===== src/rtl/enc_code_fifo_pkg.sv =====
// Shared definitions for the 4-input priority encoder and its consumers.
// Code constants map the highest-priority set D bit to the encoder's Y output.
package enc_pkg;

    localparam int CODE_W = 2;

    typedef logic [CODE_W-1:0] enc_code_t;

    localparam enc_code_t CODE_D0 = 2'b11;
    localparam enc_code_t CODE_D1 = 2'b10;
    localparam enc_code_t CODE_D2 = 2'b01;
    localparam enc_code_t CODE_D3 = 2'b00;

endpackage


===== src/rtl/enc_code_fifo_if.sv =====
// Encoder-side input and consumer-side ready/valid bundle for enc_code_fifo.
// The drop_cnt signal only exists when ENC_FIFO_DROP_CNT_EN is defined.
interface enc_code_fifo_if
    import enc_pkg::*;
    #(parameter int DEPTH = 4)
    ();

    logic                     enc_valid;
    enc_code_t                enc_Y;
    logic                     out_ready;
    logic                     out_valid;
    enc_code_t                out_code;
    logic [$clog2(DEPTH):0]   level;
    logic                     full;
    logic                     empty;
    logic                     overflow;
`ifdef ENC_FIFO_DROP_CNT_EN
    logic [7:0]               drop_cnt;

    modport slave  (input  enc_valid, enc_Y, out_ready,
                    output out_valid, out_code, level, full, empty, overflow, drop_cnt);
    modport master (output enc_valid, enc_Y, out_ready,
                    input  out_valid, out_code, level, full, empty, overflow, drop_cnt);
`else
    modport slave  (input  enc_valid, enc_Y, out_ready,
                    output out_valid, out_code, level, full, empty, overflow);
    modport master (output enc_valid, enc_Y, out_ready,
                    input  out_valid, out_code, level, full, empty, overflow);
`endif

endinterface


===== src/rtl/enc_code_fifo_change_detect.sv =====
// Turns the encoder's level-style (valid, Y) pair into a one-cycle push request:
// fires when valid rises or when the code changes while valid stays high.
module enc_change_detect
    import enc_pkg::*;
    (
    input  logic      clk,
    input  logic      rst,
    input  logic      enc_valid,
    input  enc_code_t enc_Y,
    output logic      push_req
    );

    logic      prev_valid;
    enc_code_t prev_Y;

    // Remember last cycle's encoder output unconditionally; a dropped event is never retried.
    always_ff @(posedge clk or posedge rst) begin
        if (rst) begin
            prev_valid <= 1'b0;
            prev_Y     <= '0;
        end else begin
            prev_valid <= enc_valid;
            prev_Y     <= enc_Y;
        end
    end

    assign push_req = enc_valid && (!prev_valid || (enc_Y != prev_Y));

endmodule


===== src/rtl/enc_code_fifo.sv =====
// Event FIFO behind the priority encoder: change-detected codes are queued and
// presented first-word-fall-through on a ready/valid port.
// Optional: define ENC_FIFO_DROP_CNT_EN to add the saturating drop_cnt output.
module enc_code_fifo
    import enc_pkg::*;
    #(parameter int DEPTH = 4)
    (
    input  logic                   clk,
    input  logic                   rst,
    enc_code_fifo_if.slave         bus
    );

    localparam int AW = $clog2(DEPTH);
    localparam logic [AW:0] FULL_LVL = (AW+1)'(DEPTH);

    enc_code_t   mem [DEPTH];
    logic [AW:0] wr_ptr;
    logic [AW:0] rd_ptr;
    logic [AW:0] level_i;
    logic        full_i;
    logic        empty_i;
    logic        push_req;
    logic        pop;
    logic        push;
    logic        drop;
    logic        overflow_q;

    enc_change_detect u_change_detect (
        .clk       (clk),
        .rst       (rst),
        .enc_valid (bus.enc_valid),
        .enc_Y     (bus.enc_Y),
        .push_req  (push_req)
    );

    // Extra pointer MSB makes the difference span 0..DEPTH, separating full from empty.
    assign level_i = wr_ptr - rd_ptr;
    assign full_i  = (level_i == FULL_LVL);
    assign empty_i = (level_i == '0);

    // A full FIFO still accepts a push when the head leaves in the same cycle.
    assign pop  = !empty_i && bus.out_ready;
    assign push = push_req && (!full_i || pop);
    assign drop = push_req && full_i && !pop;

    // Storage is intentionally not reset; out_code is meaningless while empty.
    always_ff @(posedge clk) begin
        if (push) begin
            mem[wr_ptr[AW-1:0]] <= bus.enc_Y;
        end
    end

    // Pointer advance and the one-cycle overflow pulse for a dropped event.
    always_ff @(posedge clk or posedge rst) begin
        if (rst) begin
            wr_ptr     <= '0;
            rd_ptr     <= '0;
            overflow_q <= 1'b0;
        end else begin
            if (push) wr_ptr <= wr_ptr + 1'b1;
            if (pop)  rd_ptr <= rd_ptr + 1'b1;
            overflow_q <= drop;
        end
    end

`ifdef ENC_FIFO_DROP_CNT_EN
    logic [7:0] drop_cnt_q;

    // Saturating count of dropped events, cleared only by reset.
    always_ff @(posedge clk or posedge rst) begin
        if (rst) begin
            drop_cnt_q <= '0;
        end else if (drop && (drop_cnt_q != 8'hFF)) begin
            drop_cnt_q <= drop_cnt_q + 8'd1;
        end
    end

    assign bus.drop_cnt = drop_cnt_q;
`endif

    assign bus.out_valid = !empty_i;
    assign bus.out_code  = mem[rd_ptr[AW-1:0]];
    assign bus.level     = level_i;
    assign bus.full      = full_i;
    assign bus.empty     = empty_i;
    assign bus.overflow  = overflow_q;

endmodule


===== src/flat_wrapper.sv =====
// flat-port wrapper written by rule: the top's interface ports become plain ports
module enc_code_fifo_flat import enc_pkg::*;
#(parameter int DEPTH = 4)
  (clk, rst, bus_enc_valid, bus_enc_Y, bus_out_ready, bus_out_valid, bus_out_code, bus_level, bus_full, bus_empty, bus_overflow);
  enc_code_fifo_if #(.DEPTH(DEPTH)) bus_i ();
  input  logic clk;
  input  logic rst;
  input wire logic [$bits(bus_i.enc_valid)-1:0] bus_enc_valid;
  input wire logic [$bits(bus_i.enc_Y)-1:0] bus_enc_Y;
  input wire logic [$bits(bus_i.out_ready)-1:0] bus_out_ready;
  output wire logic [$bits(bus_i.out_valid)-1:0] bus_out_valid;
  output wire logic [$bits(bus_i.out_code)-1:0] bus_out_code;
  output wire logic [$bits(bus_i.level)-1:0] bus_level;
  output wire logic [$bits(bus_i.full)-1:0] bus_full;
  output wire logic [$bits(bus_i.empty)-1:0] bus_empty;
  output wire logic [$bits(bus_i.overflow)-1:0] bus_overflow;
  assign bus_i.enc_valid = bus_enc_valid;
  assign bus_i.enc_Y = bus_enc_Y;
  assign bus_i.out_ready = bus_out_ready;
  assign bus_out_valid = bus_i.out_valid;
  assign bus_out_code = bus_i.out_code;
  assign bus_level = bus_i.level;
  assign bus_full = bus_i.full;
  assign bus_empty = bus_i.empty;
  assign bus_overflow = bus_i.overflow;
  enc_code_fifo #(.DEPTH(DEPTH)) u_core (.clk(clk), .rst(rst), .bus(bus_i));
endmodule

===== config.mk =====
export PLATFORM = asap7
export DESIGN_NAME = enc_code_fifo_flat
export DESIGN_NICKNAME = d
export VERILOG_FILES = /design/src/rtl/enc_code_fifo_pkg.sv /design/src/rtl/enc_code_fifo_if.sv /design/src/rtl/enc_code_fifo_change_detect.sv /design/src/rtl/enc_code_fifo.sv /design/src/flat_wrapper.sv
export SDC_FILE = /design/constraint.sdc
export NUM_CORES = 1
export LEC_CHECK = 0
export ABC_CLOCK_PERIOD_IN_PS = 220
export BUFFER_PORTS_ARGS = -buffer_cell BUFx4_ASAP7_75t_R
export CAP_MARGIN = 20
export CORE_UTILIZATION = 50
export CORNER = BC
export CTS_BUF_LIST = BUFx16f_ASAP7_75t_R
export DETAILED_ROUTE_END_ITERATION = 16
export GPL_TIMING_DRIVEN = 0
export PLACE_DENSITY = 0.85
export SETUP_SLACK_MARGIN = 15.0
export SLEW_MARGIN = 30
export SYNTH_ARGS = -nofsm -noshare
export SYNTH_HDL_FRONTEND = slang
export SYNTH_SLANG_ARGS = --single-unit

===== constraint.sdc =====
# times in ps, capacitances in fF
create_clock -name clk -period 220 [get_ports clk]
set_input_delay 0 -clock clk [delete_from_list [all_inputs] [get_ports clk]]
set_output_delay 0 -clock clk [all_outputs]
set_load 2 [all_outputs]

# After elaboration in Yosys (flattened, before gate mapping)
# Memories as Yosys holds them, arrays and structs flattened.
# Index checks and enable logic that the tools add are counted.
# Widths: inputs -> output; s select.
# totals
output_inout_bits	9
mem_bits_rw	8
elab_cells	25
in_bits	6
n_memories	1
ff_bits	10
# op_classes
n_addsub	3
reduce_logical	12
eq_ne	2
mux	2
# memory_table
name	depth	width	read_ports	rd_ports_with_merged_regs	wr	line	source
u_core.mem	4	2	1	0	1	enc_code_fifo.sv:16	enc_code_t mem [DEPTH];
# ops
cell	count
$add 3x1->3 const B	2
$logic_and 1x1->1	5
$logic_not 1->1	4
$eq 3x3->1 const B	1
$logic_not 3->1	1
$sub 3x3->3	1
$logic_or 1x1->1	2
$mux 1	2
$ne 2x2->1	1

# Depth between registers and ports, before layout
# Gate-level depths: netlist of the first run.
# depth
ltp_word	8
ltp_mapped	9
depth_no_buf	9

# Modules after synthesis
# From an unflattened synthesis of the first run, not the netlist that was laid out.
# unflattened
hier_cells	103
hier_area_um2	15.134
# modules_own_cells
module	seq_area_each_um2	cells_per_inst	instances	area_each_um2
enc_code_fifo	4.986	95	1	13.341
enc_change_detect	1.137	8	1	1.793

# Worst setup path after synthesis of the first run
# OpenSTA, ideal clock, no wires.
# synth_path
path_kind	reg-to-reg
from	register u_core.rd_ptr[0]
to	register u_core.rd_ptr[1]
path_buffers	0
setup_ps	14.7
path_slack_ps	-24.3
stages_incl_launch_ff	10
synth_period_minus_slack_ps	244.3
required_time_ps	205.3
t_arrival_ps	229.6
path_cell_list	DFFASRHQNx1 INVx1 AND2x2 FAx1 XNOR2x1 XNOR2x2 AND2x4 INVx2 AND3x1 XNOR2x2
# synth_via
elab_chain_len	4
elab_cells_between_ends	5
cone_classes	2 x add/sub; 3 x reduce/logical
# synth_lines
item	line	source
start, declared	enc_code_fifo.sv:18	logic [AW:0] rd_ptr;
start signal, assigned	enc_code_fifo.sv:61	if (pop) rd_ptr <= rd_ptr + 1'b1;
$sub 3x3->3	enc_code_fifo.sv:37	assign level_i = wr_ptr - rd_ptr;
$logic_not 3->1	enc_code_fifo.sv:39	assign empty_i = (level_i == '0);
net bus_empty	flat_wrapper.sv:15	output wire logic [$bits(bus_i.empty)-1:0] bus_empty;
$logic_not 1->1	--	
net bus_out_valid	flat_wrapper.sv:11	output wire logic [$bits(bus_i.out_valid)-1:0] bus_out_valid;
$logic_and 1x1->1	enc_code_fifo.sv:42	assign pop = !empty_i && bus.out_ready;
# The timed path passes the listed nets, and every way through them passes these cells.
# A chain may end at the register's enable or synchronous reset.

# Final worst setup path of the first run
# layout_path
from	register u_core.rd_ptr[0]
to	register u_core.wr_ptr[2]
# layout_via
elab_chain_len	6
elab_cells_between_ends	8
cone_classes	1 x add/sub; 1 x eq/ne; 6 x reduce/logical
# layout_lines
item	line	source
$sub 3x3->3 (*)	enc_code_fifo.sv:37	
$logic_not 3->1	enc_code_fifo.sv:39	
$logic_not 1->1	enc_code_fifo.sv:42	
$logic_and 1x1->1	enc_code_fifo.sv:42	
$logic_or 1x1->1 (*)	enc_code_fifo.sv:43	assign push = push_req && (!full_i || pop);
$logic_and 1x1->1 (*)	enc_code_fifo.sv:43	
end signal, assigned	enc_code_fifo.sv:60	if (push) wr_ptr <= wr_ptr + 1'b1;
end, declared	enc_code_fifo.sv:17	logic [AW:0] wr_ptr;
# Mark *: on every way between the ends. The rest lies on a longest branch, timed or not.

==> summary.md, run 1 <==
| Metric | Value |
|---|---|
| Synth warnings | `1` |
| Crit start category | `flop` |
| Slew headroom | `80.7%` |
| Via/cell ratio | `5.37` |
| Vias in the first global route | `988` |
| Final WS setup | `-8.18 ps` |
| FMAX | `4380 MHz` |
| PortBufs | `14` |
| Iteration-0 DRC Markers | `27` |
| Routed len/inst | `1.33 um` |
| Largest net degree at the start of global routing | `11` |
| WP data arrival | `242 ps` |
| CTS max path bufs | `2` |
| Mapped cell area | `13.7 um2` |
| R2r worst-path depth | `9` |
| Depth of the CTS H-tree | `1` |
| Utilization after layout | `75.3%` |
| Total CTS buffers | `3` |
| Reg-to-Reg Start | `u_core.rd_ptr[0]$_DFFE_PP0P_` |
| I/O pin count | `15` |
| CTS tree | `done` |
| Reg clk slew, reported paths | `8 ps` |
| Pre-antenna DRT Iters | `2` |
| Die Wd | `7.24 um` |
| Die Area | `52.4 um2` |
| FFs w/ async S/R, synth | `55.6%` |
| Setup Skew | `1.26 ps` |
| RSZ-0062 raised after global routing | `true` |
| FF-to-FF End | `u_core.wr_ptr[2]$_DFFE_PP0P_` |
| Synth Register Bits | `18` |
| Hold Vio Cnt, Final | `0` |
| Final setup fails | `11` |
| Top FF cell, synth | `DFFASRHQNx1` |
| Worst endpoint required time | `234 ps` |
| Area Growth Syn to Fin | `45.9%` |
| Initial Util | `51.6%` |
| First-pass GRT wire length | `414 um` |
| Routed Antenna Nets | `0` |
| Max-cap violation count | `0` |
| Total congestion overflow | `0` |
| Sequential element share of the synthesized area | `44.6%` |
| Root buf cell | `BUFx16f` |
| Outcome | `complete, but fails checks` |
| # fillers | `125` |
| Hold slack final | `2.06 ps` |
| Gr usage total | `6.51%` |
| CP endpoint kind | `flop` |
| Crit path kind | `flop to flop` |
| Final nets | `148` |
| Die Span Y | `7.24 um` |
| Diode count | `0` |
| Hold Crit Class | `input pin to async pin` |
| Synth cell types | `27` |
| Critical Path Fanout Max | `8` |
| Fin. max-slew vios | `0` |
| Share of layout cells above drive strength 1 | `52.1%` |
| Crit share post-route | `104%` |
| Reg-to-reg slack, setup | `-8 ps` |
| Vias | `956` |
| Tmin final | `228 ps` |
| Least-Margin Pin Slew | `61.7 ps` |
| Synth Area per Inst | `0.146 um2` |
| Core Footprint | `26.6 um2` |
| Cell Rows | `19` |
| Detailed Place HPWL | `176 um` |
| Routability Congestion | `0.458` |
| Clk sinks | `18` |
| Clock latency on the worst-skew pair | `28 ps` |
| Failing checks | `setup timing` |
| Syn Inst Count | `94` |
| Routed wire length | `237 um` |
| DRC | `0` |
==> how the worst max path moves through the flow <==
stage	from	endpoint	slack (ps)
floorplan	u_core.rd_ptr[0]$_DFFE_PP0P_	u_core.rd_ptr[1]$_DFFE_PP0P_	-15
global placement	u_core.rd_ptr[0]$_DFFE_PP0P_	u_core.mem[3][0]$_DFFE_PP_	-23
detailed placement	u_core.rd_ptr[0]$_DFFE_PP0P_	u_core.mem[3][0]$_DFFE_PP_	-25
CTS	u_core.rd_ptr[0]$_DFFE_PP0P_	u_core.wr_ptr[2]$_DFFE_PP0P_	-8
global route	u_core.rd_ptr[0]$_DFFE_PP0P_	u_core.rd_ptr[2]$_DFFE_PP0P_	-13
finish	u_core.rd_ptr[0]$_DFFE_PP0P_	u_core.wr_ptr[2]$_DFFE_PP0P_	-8
==> cells in the final DEF (no fill, tap or decap), types with 3 or more instances in the layout <==
cell and n:
BUFx4 11, BUFx6f 10, DFFASRHQNx1 10, TIEHIx1 10, INVx1 8, BUFx2 8, DFFHQNx1 8, AO21x1 7
BUFx3 7, XNOR2x2 6, NOR2x1 6, AND3x1 6, OA211x2 5, NAND2x1 3, INVx2 3, AO21x2 3
BUFx16f 3
==> state kept, by name, indices dropped and copies added, names as in the netlist <==
signal	flops
u_core.mem	8
u_core.rd_ptr	3
u_core.wr_ptr	3
u_core.u_change_detect.prev_Y	2
u_core.bus.overflow	1
u_core.u_change_detect.prev_valid	1
==> synthesized netlist by cell type (2+ instances only) <==
cell	count	area, um2
BUFx6f	3	0.437
DFFASRHQNx1	10	3.79
INVx1	11	0.481
NOR2x1	8	0.700
XOR2x1	2	0.350
AND3x1	7	0.612
AO21x2	3	0.306
NAND2x1	4	0.350
DFFHQNx1	8	2.33
OA21x2	2	0.204
OA211x2	5	0.583
AO21x1	7	0.612
AND2x2	3	0.262
OAI21x1	2	0.233
OR2x2	2	0.175
XNOR2x2	6	0.962
==> worst max-delay path, cell delays in order (launching register included) <==
cell	delay, ps
DFFASRHQNx1	45
INVx2	9
AND2x4	14
FAx1	19
XNOR2x1	20
XNOR2x2	34
OA211x2	25
BUFx6f	17
NAND2x2	11
XOR2x1	16
==> per-stage QoR <==
stage	TNS (ps)	cell area, um2	worst slack (ps)	std cells
after global placement	-175	16.8	-23.3	155
after floorplan	-92.8	14.3	-14.6	103
after detailed placement	-199	16.8	-24.6	155
after CTS	-22.6	19.4	-7.53	175
final	-30.3	20.0	-8.18	178
after global routing	-82.3	20.0	-13.0	178
==> area by class of cell <==
class / count / area, um2 / share of cell area [%]
multi-input cells: 60 / 6.94 / 34.6
flip-flops and latches: 18 / 6.12 / 30.6
repair buffers: 33 / 3.34 / 16.7
well taps: 38 / 1.11 / 5.53
clock buffers: 3 / 0.962 / 4.80
inverters: 12 / 0.627 / 3.13
plain buffers: 3 / 0.437 / 2.18
tie cells: 10 / 0.437 / 2.18
clock inverters: 1 / 0.0583 / 0.291
==> repair_timing <==
item | 4_1_cts | 5_1_grt
setup endpoints to repair | 18 | 18
hold endpoints to repair | 20 | 0
gates resized for setup | 5 | 12
setup buffers | 8 | 3
hold buffers | 8 | 0
pin swaps | 4 | 8
==> cells by family after synthesis <==
| group | share of synthesized area (%) |
|---|---|
| compound gates | 15.0 |
| fa+ha+maj | 1.49 |
| buf+inv | 7.11 |
| simple gates | 19.5 |
| flops | 44.6 |
| other cells | 0.318 |
| xor+xnor | 12.0 |
==> routing by layer <==
metal	up-vias	wire [um]	GRT usage (%)
M7	-	0	0
M6	0	0	0
M5	0	7	3.16
M4	8	19	2.11
M3	41	132	14.5
M2	530	77	11.9
M1	377	-	-
Power of run 1 is not shown: default switching activity piles up to over one toggle a cycle in this logic, so the estimate is an artifact.
==> inputs of run 2 (changes only) <==
ABC_CLOCK_PERIOD_IN_PS = 184   (was 220)
SLEW_MARGIN = not set   (was 30)
clock period = 184 ps   (was 220 ps; I/O delays follow)
==> run 2 against run 1 <==
Compared with the run above:
- the run still ends with setup timing unresolved
- core utilization rose by 1.9 points
- register-to-register slack got worse by 36 ps
- worst setup slack got worse by 36 ps
- global-route usage rose by 0.057 points
==> summary.md, run 2 (synthesized netlist as in run 1, its figures left out) <==
| Metric | Value |
|---|---|
| Outcome | `complete, but fails checks` |
| Failing checks | `setup timing` |
| Cell Rows | `19 (unchanged)` |
| RSZ-0062 raised after global routing | `true` |
| Vias | `978 (+2.3%)` |
| Total negative slack | `-655 ps (-625 ps)` |
| M4 WL | `20 um (+5.3%)` |
| Root buf cell | `BUFx16f` |
| R2r worst-path depth | `9 (unchanged)` |
| WL M3 | `156 um (+18%)` |
| CP startpoint | `u_core.rd_ptr[0]$_DFFE_PP0P_` |
| Routed wire length | `267 um (+13%)` |
| Critical Path Fanout Max | `8 (unchanged)` |
| Largest register FFs | `8 (unchanged)` |
| WP data arrival | `241 ps (about the same)` |
| Reg-to-Reg Start | `u_core.rd_ptr[0]$_DFFE_PP0P_` |
| FF-to-FF End | `u_core.wr_ptr[2]$_DFFE_PP0P_` |
| M2 Wirelength | `85 um (+10%)` |
| Vias in the first global route | `974 (-1.4%)` |
| Max-cap violation count | `0 (unchanged)` |
| Hold Vio Cnt, Final | `0 (unchanged)` |
| Reg clk slew, reported paths | `7 ps (about the same)` |
| I/O pin count | `15 (unchanged)` |
| Slew headroom | `80.1% (-0.67 points)` |
| Diode count | `0 (unchanged)` |
| DRC | `0 (unchanged)` |
| Die Wd | `7.24 um (unchanged)` |
| Detailed Place HPWL | `180 um (+2.4%)` |
| Hold Crit Class | `input pin to async pin` |
| Clock latency on the worst-skew pair | `28 ps (about the same)` |
| Total congestion overflow | `0 (unchanged)` |
| CTS max path bufs | `2 (unchanged)` |
| Depth of the CTS H-tree | `1 (unchanged)` |
| PortBufs | `14 (unchanged)` |
| Largest net degree at the start of global routing | `11 (unchanged)` |
| Final WS setup | `-44.2 ps (-36.0 ps)` |
| Crit path kind | `flop to flop` |
| CP endpoint kind | `flop` |
| Inst Count DP | `155 (unchanged)` |
| Worst endpoint required time | `197 ps (-36 ps)` |
| Least-Margin Pin Slew | `63.8 ps (+2.13 ps)` |
| Final nets | `151 (+2.0%)` |
| Clk sinks | `18 (unchanged)` |
| Setup Skew | `1.28 ps (+0.0257 ps)` |
| FMAX | `4380 MHz (about the same)` |
| Area Growth Syn to Fin | `49.6%` |
| Crit share post-route | `124% (+20 points)` |
| Share of layout cells above drive strength 1 | `53.1% (+1.0 points)` |
| Routed len/inst | `1.48 um (+11%)` |
| Routed Antenna Nets | `0 (unchanged)` |
| Routability Congestion | `0.458 (unchanged)` |
| Crit path to | `u_core.wr_ptr[2]$_DFFE_PP0P_` |
| # fillers | `128 (+2.4%)` |
| Die Span Y | `7.24 um (unchanged)` |
| Most common library cell in the layout ignoring fill and taps | `BUFx6f` |
| Crit start category | `flop` |
| Total CTS buffers | `3 (unchanged)` |
| Most frequent cells in the layout | `BUFx6f, DFFASRHQNx1, TIEHIx1` |
| Post-Layout Cell Count | `181 (+1.7%)` |
| Iteration-0 DRC Markers | `12 (-56%)` |
| Gr usage total | `6.57% (+0.057 points)` |
| First-pass GRT wire length | `420 um (+1.4%)` |
| Reg-to-reg slack, setup | `-44 ps (-36 ps)` |
| Pre-antenna DRT Iters | `2 (unchanged)` |
| Via/cell ratio | `5.40 (+0.61%)` |
| Core Footprint | `26.6 um2 (unchanged)` |
| Initial Util | `51.6% (unchanged)` |
| Final setup fails | `19 (+8)` |
| CTS tree | `done` |
| Tmin final | `228 ps (+0.0472 ps)` |
| Fin. max-slew vios | `0 (unchanged)` |
| Die Area | `52.4 um2 (unchanged)` |
run 2: cell types whose count changed in the layout (fill, tap and decap cells not counted), sizes merged:
cell	before	now
BUF	39	42
run 2: repair_timing:
item | CTS | global route
resized for setup | 7 | 18
pin swaps | 10 | 8
endpoints found under the setup margin | 20 | 21
endpoints found under the hold margin | 20 | 0
setup buffers | 11 | 3
gates cloned | 0 | 0
hold buffers | 8 | 0
run 2: layout make-up:
class                      instances  area [um2]  share of cell area [%]
clock inverter                     1      0.0583                   0.284
tie                               10       0.437                    2.13
timing repair buffer              36        3.79                    18.5
inverter                          12       0.627                    3.05
clock buffer                       3       0.962                    4.68
buffer                             3       0.437                    2.13
multi-input combinational         60        7.00                    34.1
sequential                        18        6.12                    29.8
tap                               38        1.11                    5.39
run 2: worst min-delay path by stage:
stage | start | end | slack (ps) | depth (start not counted)
6_report | rst | u_core.rd_ptr[0]$_DFFE_PP0P_ | 3 | 3
5_1_grt | rst | u_core.rd_ptr[2]$_DFFE_PP0P_ | 5 | 3
4_1_cts | rst | u_core.rd_ptr[2]$_DFFE_PP0P_ | 3 | 3
3_5_place_dp | bus_enc_valid | u_core.u_change_detect.prev_valid$_DFF_PP0_ | 10 | 1
3_3_place_gp | bus_enc_valid | u_core.u_change_detect.prev_valid$_DFF_PP0_ | 9 | 1
2_1_floorplan | bus_enc_Y[0] | u_core.u_change_detect.prev_Y[0]$_DFF_PP0_ | -10 | 0
run 2: worst max-delay path, cell delays in order (launching register included):
cell and delay, ps:
DFFASRHQNx1 46, INVx2 9, AND2x4 15, FAx1 20, XNOR2x1 20, XNOR2x2 32, OA211x2 25, BUFx6f 17
NAND2x2 12, XOR2x1 17
run 2: through the flow:
stage	hold WS, ps	cell area (um2)	setup slack, ps	util, %
3_5_place_dp	9.56	16.8	-62.4	63.3
6_report	2.67	20.5	-44.2	77.2
2_1_floorplan	-9.97	14.3	-50.6	-
4_1_cts	3.06	19.7	-42.7	74.1
5_1_grt	4.50	20.5	-50.1	77.2
3_3_place_gp	9.22	16.8	-59.3	63.3
run 2: metal layers:
| layer | track usage [%] | up-vias | share of wire [%] |
|---|---|---|---|
| M5 | 2.16 | 0 | 1.9 |
| M2 | 11.8 | 547 | 32 |
| M1 | - | 382 | - |
| M3 | 15.7 | 42 | 58 |
| M4 | 2.03 | 7 | 7.5 |
| M6 | 0 | 0 | 0 |
| M7 | 0 | - | 0 |
Power of run 2 is left out for the same reason.
==> inputs of run 3 (changes only) <==
MAX_ROUTING_LAYER = M5   (was not set)
==> run 3 against run 2 <==
Compared with the run above:
- the flow still finishes with violations (setup timing)
- first-iteration DRC count rose by 8.3%
- critical path type unchanged
- sequential share of layout area did not move
- clock skew rose by 0.24 ps
- die area did not move
- register-to-register slack barely moved
==> summary.md, run 3 (synthesized netlist as in run 1, its figures left out) <==
| Metric | Value |
|---|---|
| Tmin final | `228 ps (-0.142 ps)` |
| Die Area | `52.4 um2 (unchanged)` |
| Max incr delay on CP | `46 ps (about the same)` |
| Critical Path Fanout Max | `8 (unchanged)` |
| FMAX | `4380 MHz (about the same)` |
| Vias | `980 (+0.20%)` |
| Die Span Y | `7.24 um (unchanged)` |
| FF-to-FF End | `u_core.wr_ptr[2]$_DFFE_PP0P_` |
| WP data arrival | `241 ps (about the same)` |
| CP delay by family, top | `XOR/XNOR gates` |
| Depth of the CTS H-tree | `1 (unchanged)` |
| Iteration-0 DRC Markers | `13 (+1)` |
| First-pass GRT wire length | `420 um (unchanged)` |
| Fin. max-slew vios | `0 (unchanged)` |
| Clk sinks | `18 (unchanged)` |
| DRC | `0 (unchanged)` |
| Clock latency on the worst-skew pair | `28 ps (about the same)` |
| Gr usage total | `8.57% (+2.0 points)` |
| Largest register FFs | `8 (unchanged)` |
| Cell Rows | `19 (unchanged)` |
| Slew headroom | `80.1% (about the same)` |
| Die Wd | `7.24 um (unchanged)` |
| Crit start category | `flop` |
| I/O pin count | `15 (unchanged)` |
| Core Footprint | `26.6 um2 (unchanged)` |
| Pre-antenna DRT Iters | `2 (unchanged)` |
| Hold Vio Cnt, Final | `0 (unchanged)` |
| CTS max path bufs | `2 (unchanged)` |
| Crit path to | `u_core.wr_ptr[2]$_DFFE_PP0P_` |
| Root buf cell | `BUFx16f` |
| Reg-to-reg slack, setup | `-44 ps (about the same)` |
| Outcome | `complete, but fails checks` |
| Worst endpoint required time | `197 ps (about the same)` |
| CP max stage cell | `DFFASRHQNx1` |
| Diode count | `0 (unchanged)` |
| RSZ-0062 raised after global routing | `true` |
| Final setup fails | `19 (unchanged)` |
| Post-Layout Cell Count | `181 (unchanged)` |
| Most frequent cells in the layout | `BUFx6f, DFFASRHQNx1, TIEHIx1` |
| Crit share post-route | `124% (about the same)` |
| Vias in the first global route | `980 (+0.62%)` |
| Worst path cell trace | `INVx2 -> AND2x4 -> FAx1 -> XNOR2x1 -> XNOR2x2 -> OA211x2 -> BUFx6f -> NAND2x2 -> XOR2x1` |
| Largest net degree at the start of global routing | `11 (unchanged)` |
| Pre-CTS setup slack | `-62.5 ps (-0.0763 ps)` |
| Hold Crit Class | `input pin to async pin` |
| Total negative slack | `-650 ps (+4.58 ps)` |
| Inst Count DP | `155 (unchanged)` |
| Max-cap violation count | `0 (unchanged)` |
| Final WS setup | `-44.1 ps (+0.142 ps)` |
| Reg clk slew, reported paths | `8 ps (about the same)` |
| CP startpoint | `u_core.rd_ptr[0]$_DFFE_PP0P_` |
| Detailed Place HPWL | `180 um (unchanged)` |
| Crit path kind | `flop to flop` |
| Routed len/inst | `1.48 um (+0.37%)` |
| CP bufs+invs | `2 (unchanged)` |
| Least-Margin Pin Slew | `63.7 ps (-0.0861 ps)` |
| CP endpoint kind | `flop` |
| Hold slack final | `2.44 ps (-0.226 ps)` |
| Via/cell ratio | `5.41 (+0.20%)` |
| Routed wire length | `268 um (+0.37%)` |
| Setup Skew | `1.52 ps (+0.239 ps)` |
| CTS tree | `done` |
| Area Growth Syn to Fin | `49.6% (unchanged)` |
| PortBufs | `14 (unchanged)` |
| R2r worst-path depth | `9 (unchanged)` |
| Number of cells on the critical path | `9 (unchanged)` |
| Failing checks | `setup timing` |
| Routed Antenna Nets | `0 (unchanged)` |
| Total congestion overflow | `0 (unchanged)` |
| Reg-to-Reg Start | `u_core.rd_ptr[0]$_DFFE_PP0P_` |
| Routability Congestion | `0.507 (+11%)` |
| Final nets | `151 (unchanged)` |
| # fillers | `128 (unchanged)` |
| Share of layout cells above drive strength 1 | `53.1% (unchanged)` |
| Initial Util | `51.6% (unchanged)` |
| Total CTS buffers | `3 (unchanged)` |
| Most common library cell in the layout ignoring fill and taps | `BUFx6f` |
==> run 3: cell counts in the layout (fill, tap and decap cells not counted) <==
No cell type changed its count.
==> run 3: worst min path at each step <==
| stage | startpoint | endpoint | slack [ps] |
|---|---|---|---|
| after global routing | rst | u_core.rd_ptr[2]$_DFFE_PP0P_ | 4 |
| after global placement | bus_enc_valid | u_core.u_change_detect.prev_valid$_DFF_PP0_ | 9 |
| after floorplan | bus_enc_Y[0] | u_core.u_change_detect.prev_Y[0]$_DFF_PP0_ | -10 |
| after detailed placement | bus_enc_valid | u_core.u_change_detect.prev_valid$_DFF_PP0_ | 10 |
| final | rst | u_core.rd_ptr[0]$_DFFE_PP0P_ | 2 |
| after CTS | rst | u_core.rd_ptr[2]$_DFFE_PP0P_ | 3 |
==> run 3: worst min-delay path, stage by stage <==
cell and delay, ps:
BUFx2 10, BUFx4 17, INVx1 26
==> run 3: layout make-up <==
cell class | count | area (um2) | share of cell area [%]
plain buffers | 3 | 0.437 | 2.13
clock buffers | 3 | 0.962 | 4.68
clock inverters | 1 | 0.0583 | 0.284
inverters | 12 | 0.627 | 3.05
multi-input cells | 60 | 7.00 | 34.1
flip-flops and latches | 18 | 6.12 | 29.8
well taps | 38 | 1.11 | 5.39
tie cells | 10 | 0.437 | 2.13
repair buffers | 36 | 3.79 | 18.5
==> run 3: repair_timing <==
action | 4_1_cts | 5_1_grt
setup endpoints to repair | 20 | 21
gates resized for setup | 7 | 18
pin swaps | 10 | 8
hold buffers | 8 | 0
setup buffers | 11 | 3
endpoints found under the hold margin | 20 | 0
==> run 3: per-layer routing <==
layer / vias up / routed length [um] / global-route usage (%)
M1: 382 / - / -
M2: 551 / 86 / 11.7
M3: 40 / 156 / 15.7
M4: 7 / 19 / 2.11
M5: 0 / 5 / 2.16
M6: 0 / 0 / -
M7: - / 0 / -
==> run 3: per-stage QoR <==
step	utilization (%)	cell area, um2
final	77.2	20.5
after global routing	77.2	20.5
after CTS	74.1	19.7
after detailed placement	63.3	16.8
after global placement	63.3	16.8
after floorplan	-	14.3
Power of run 3 is left out for the same reason.
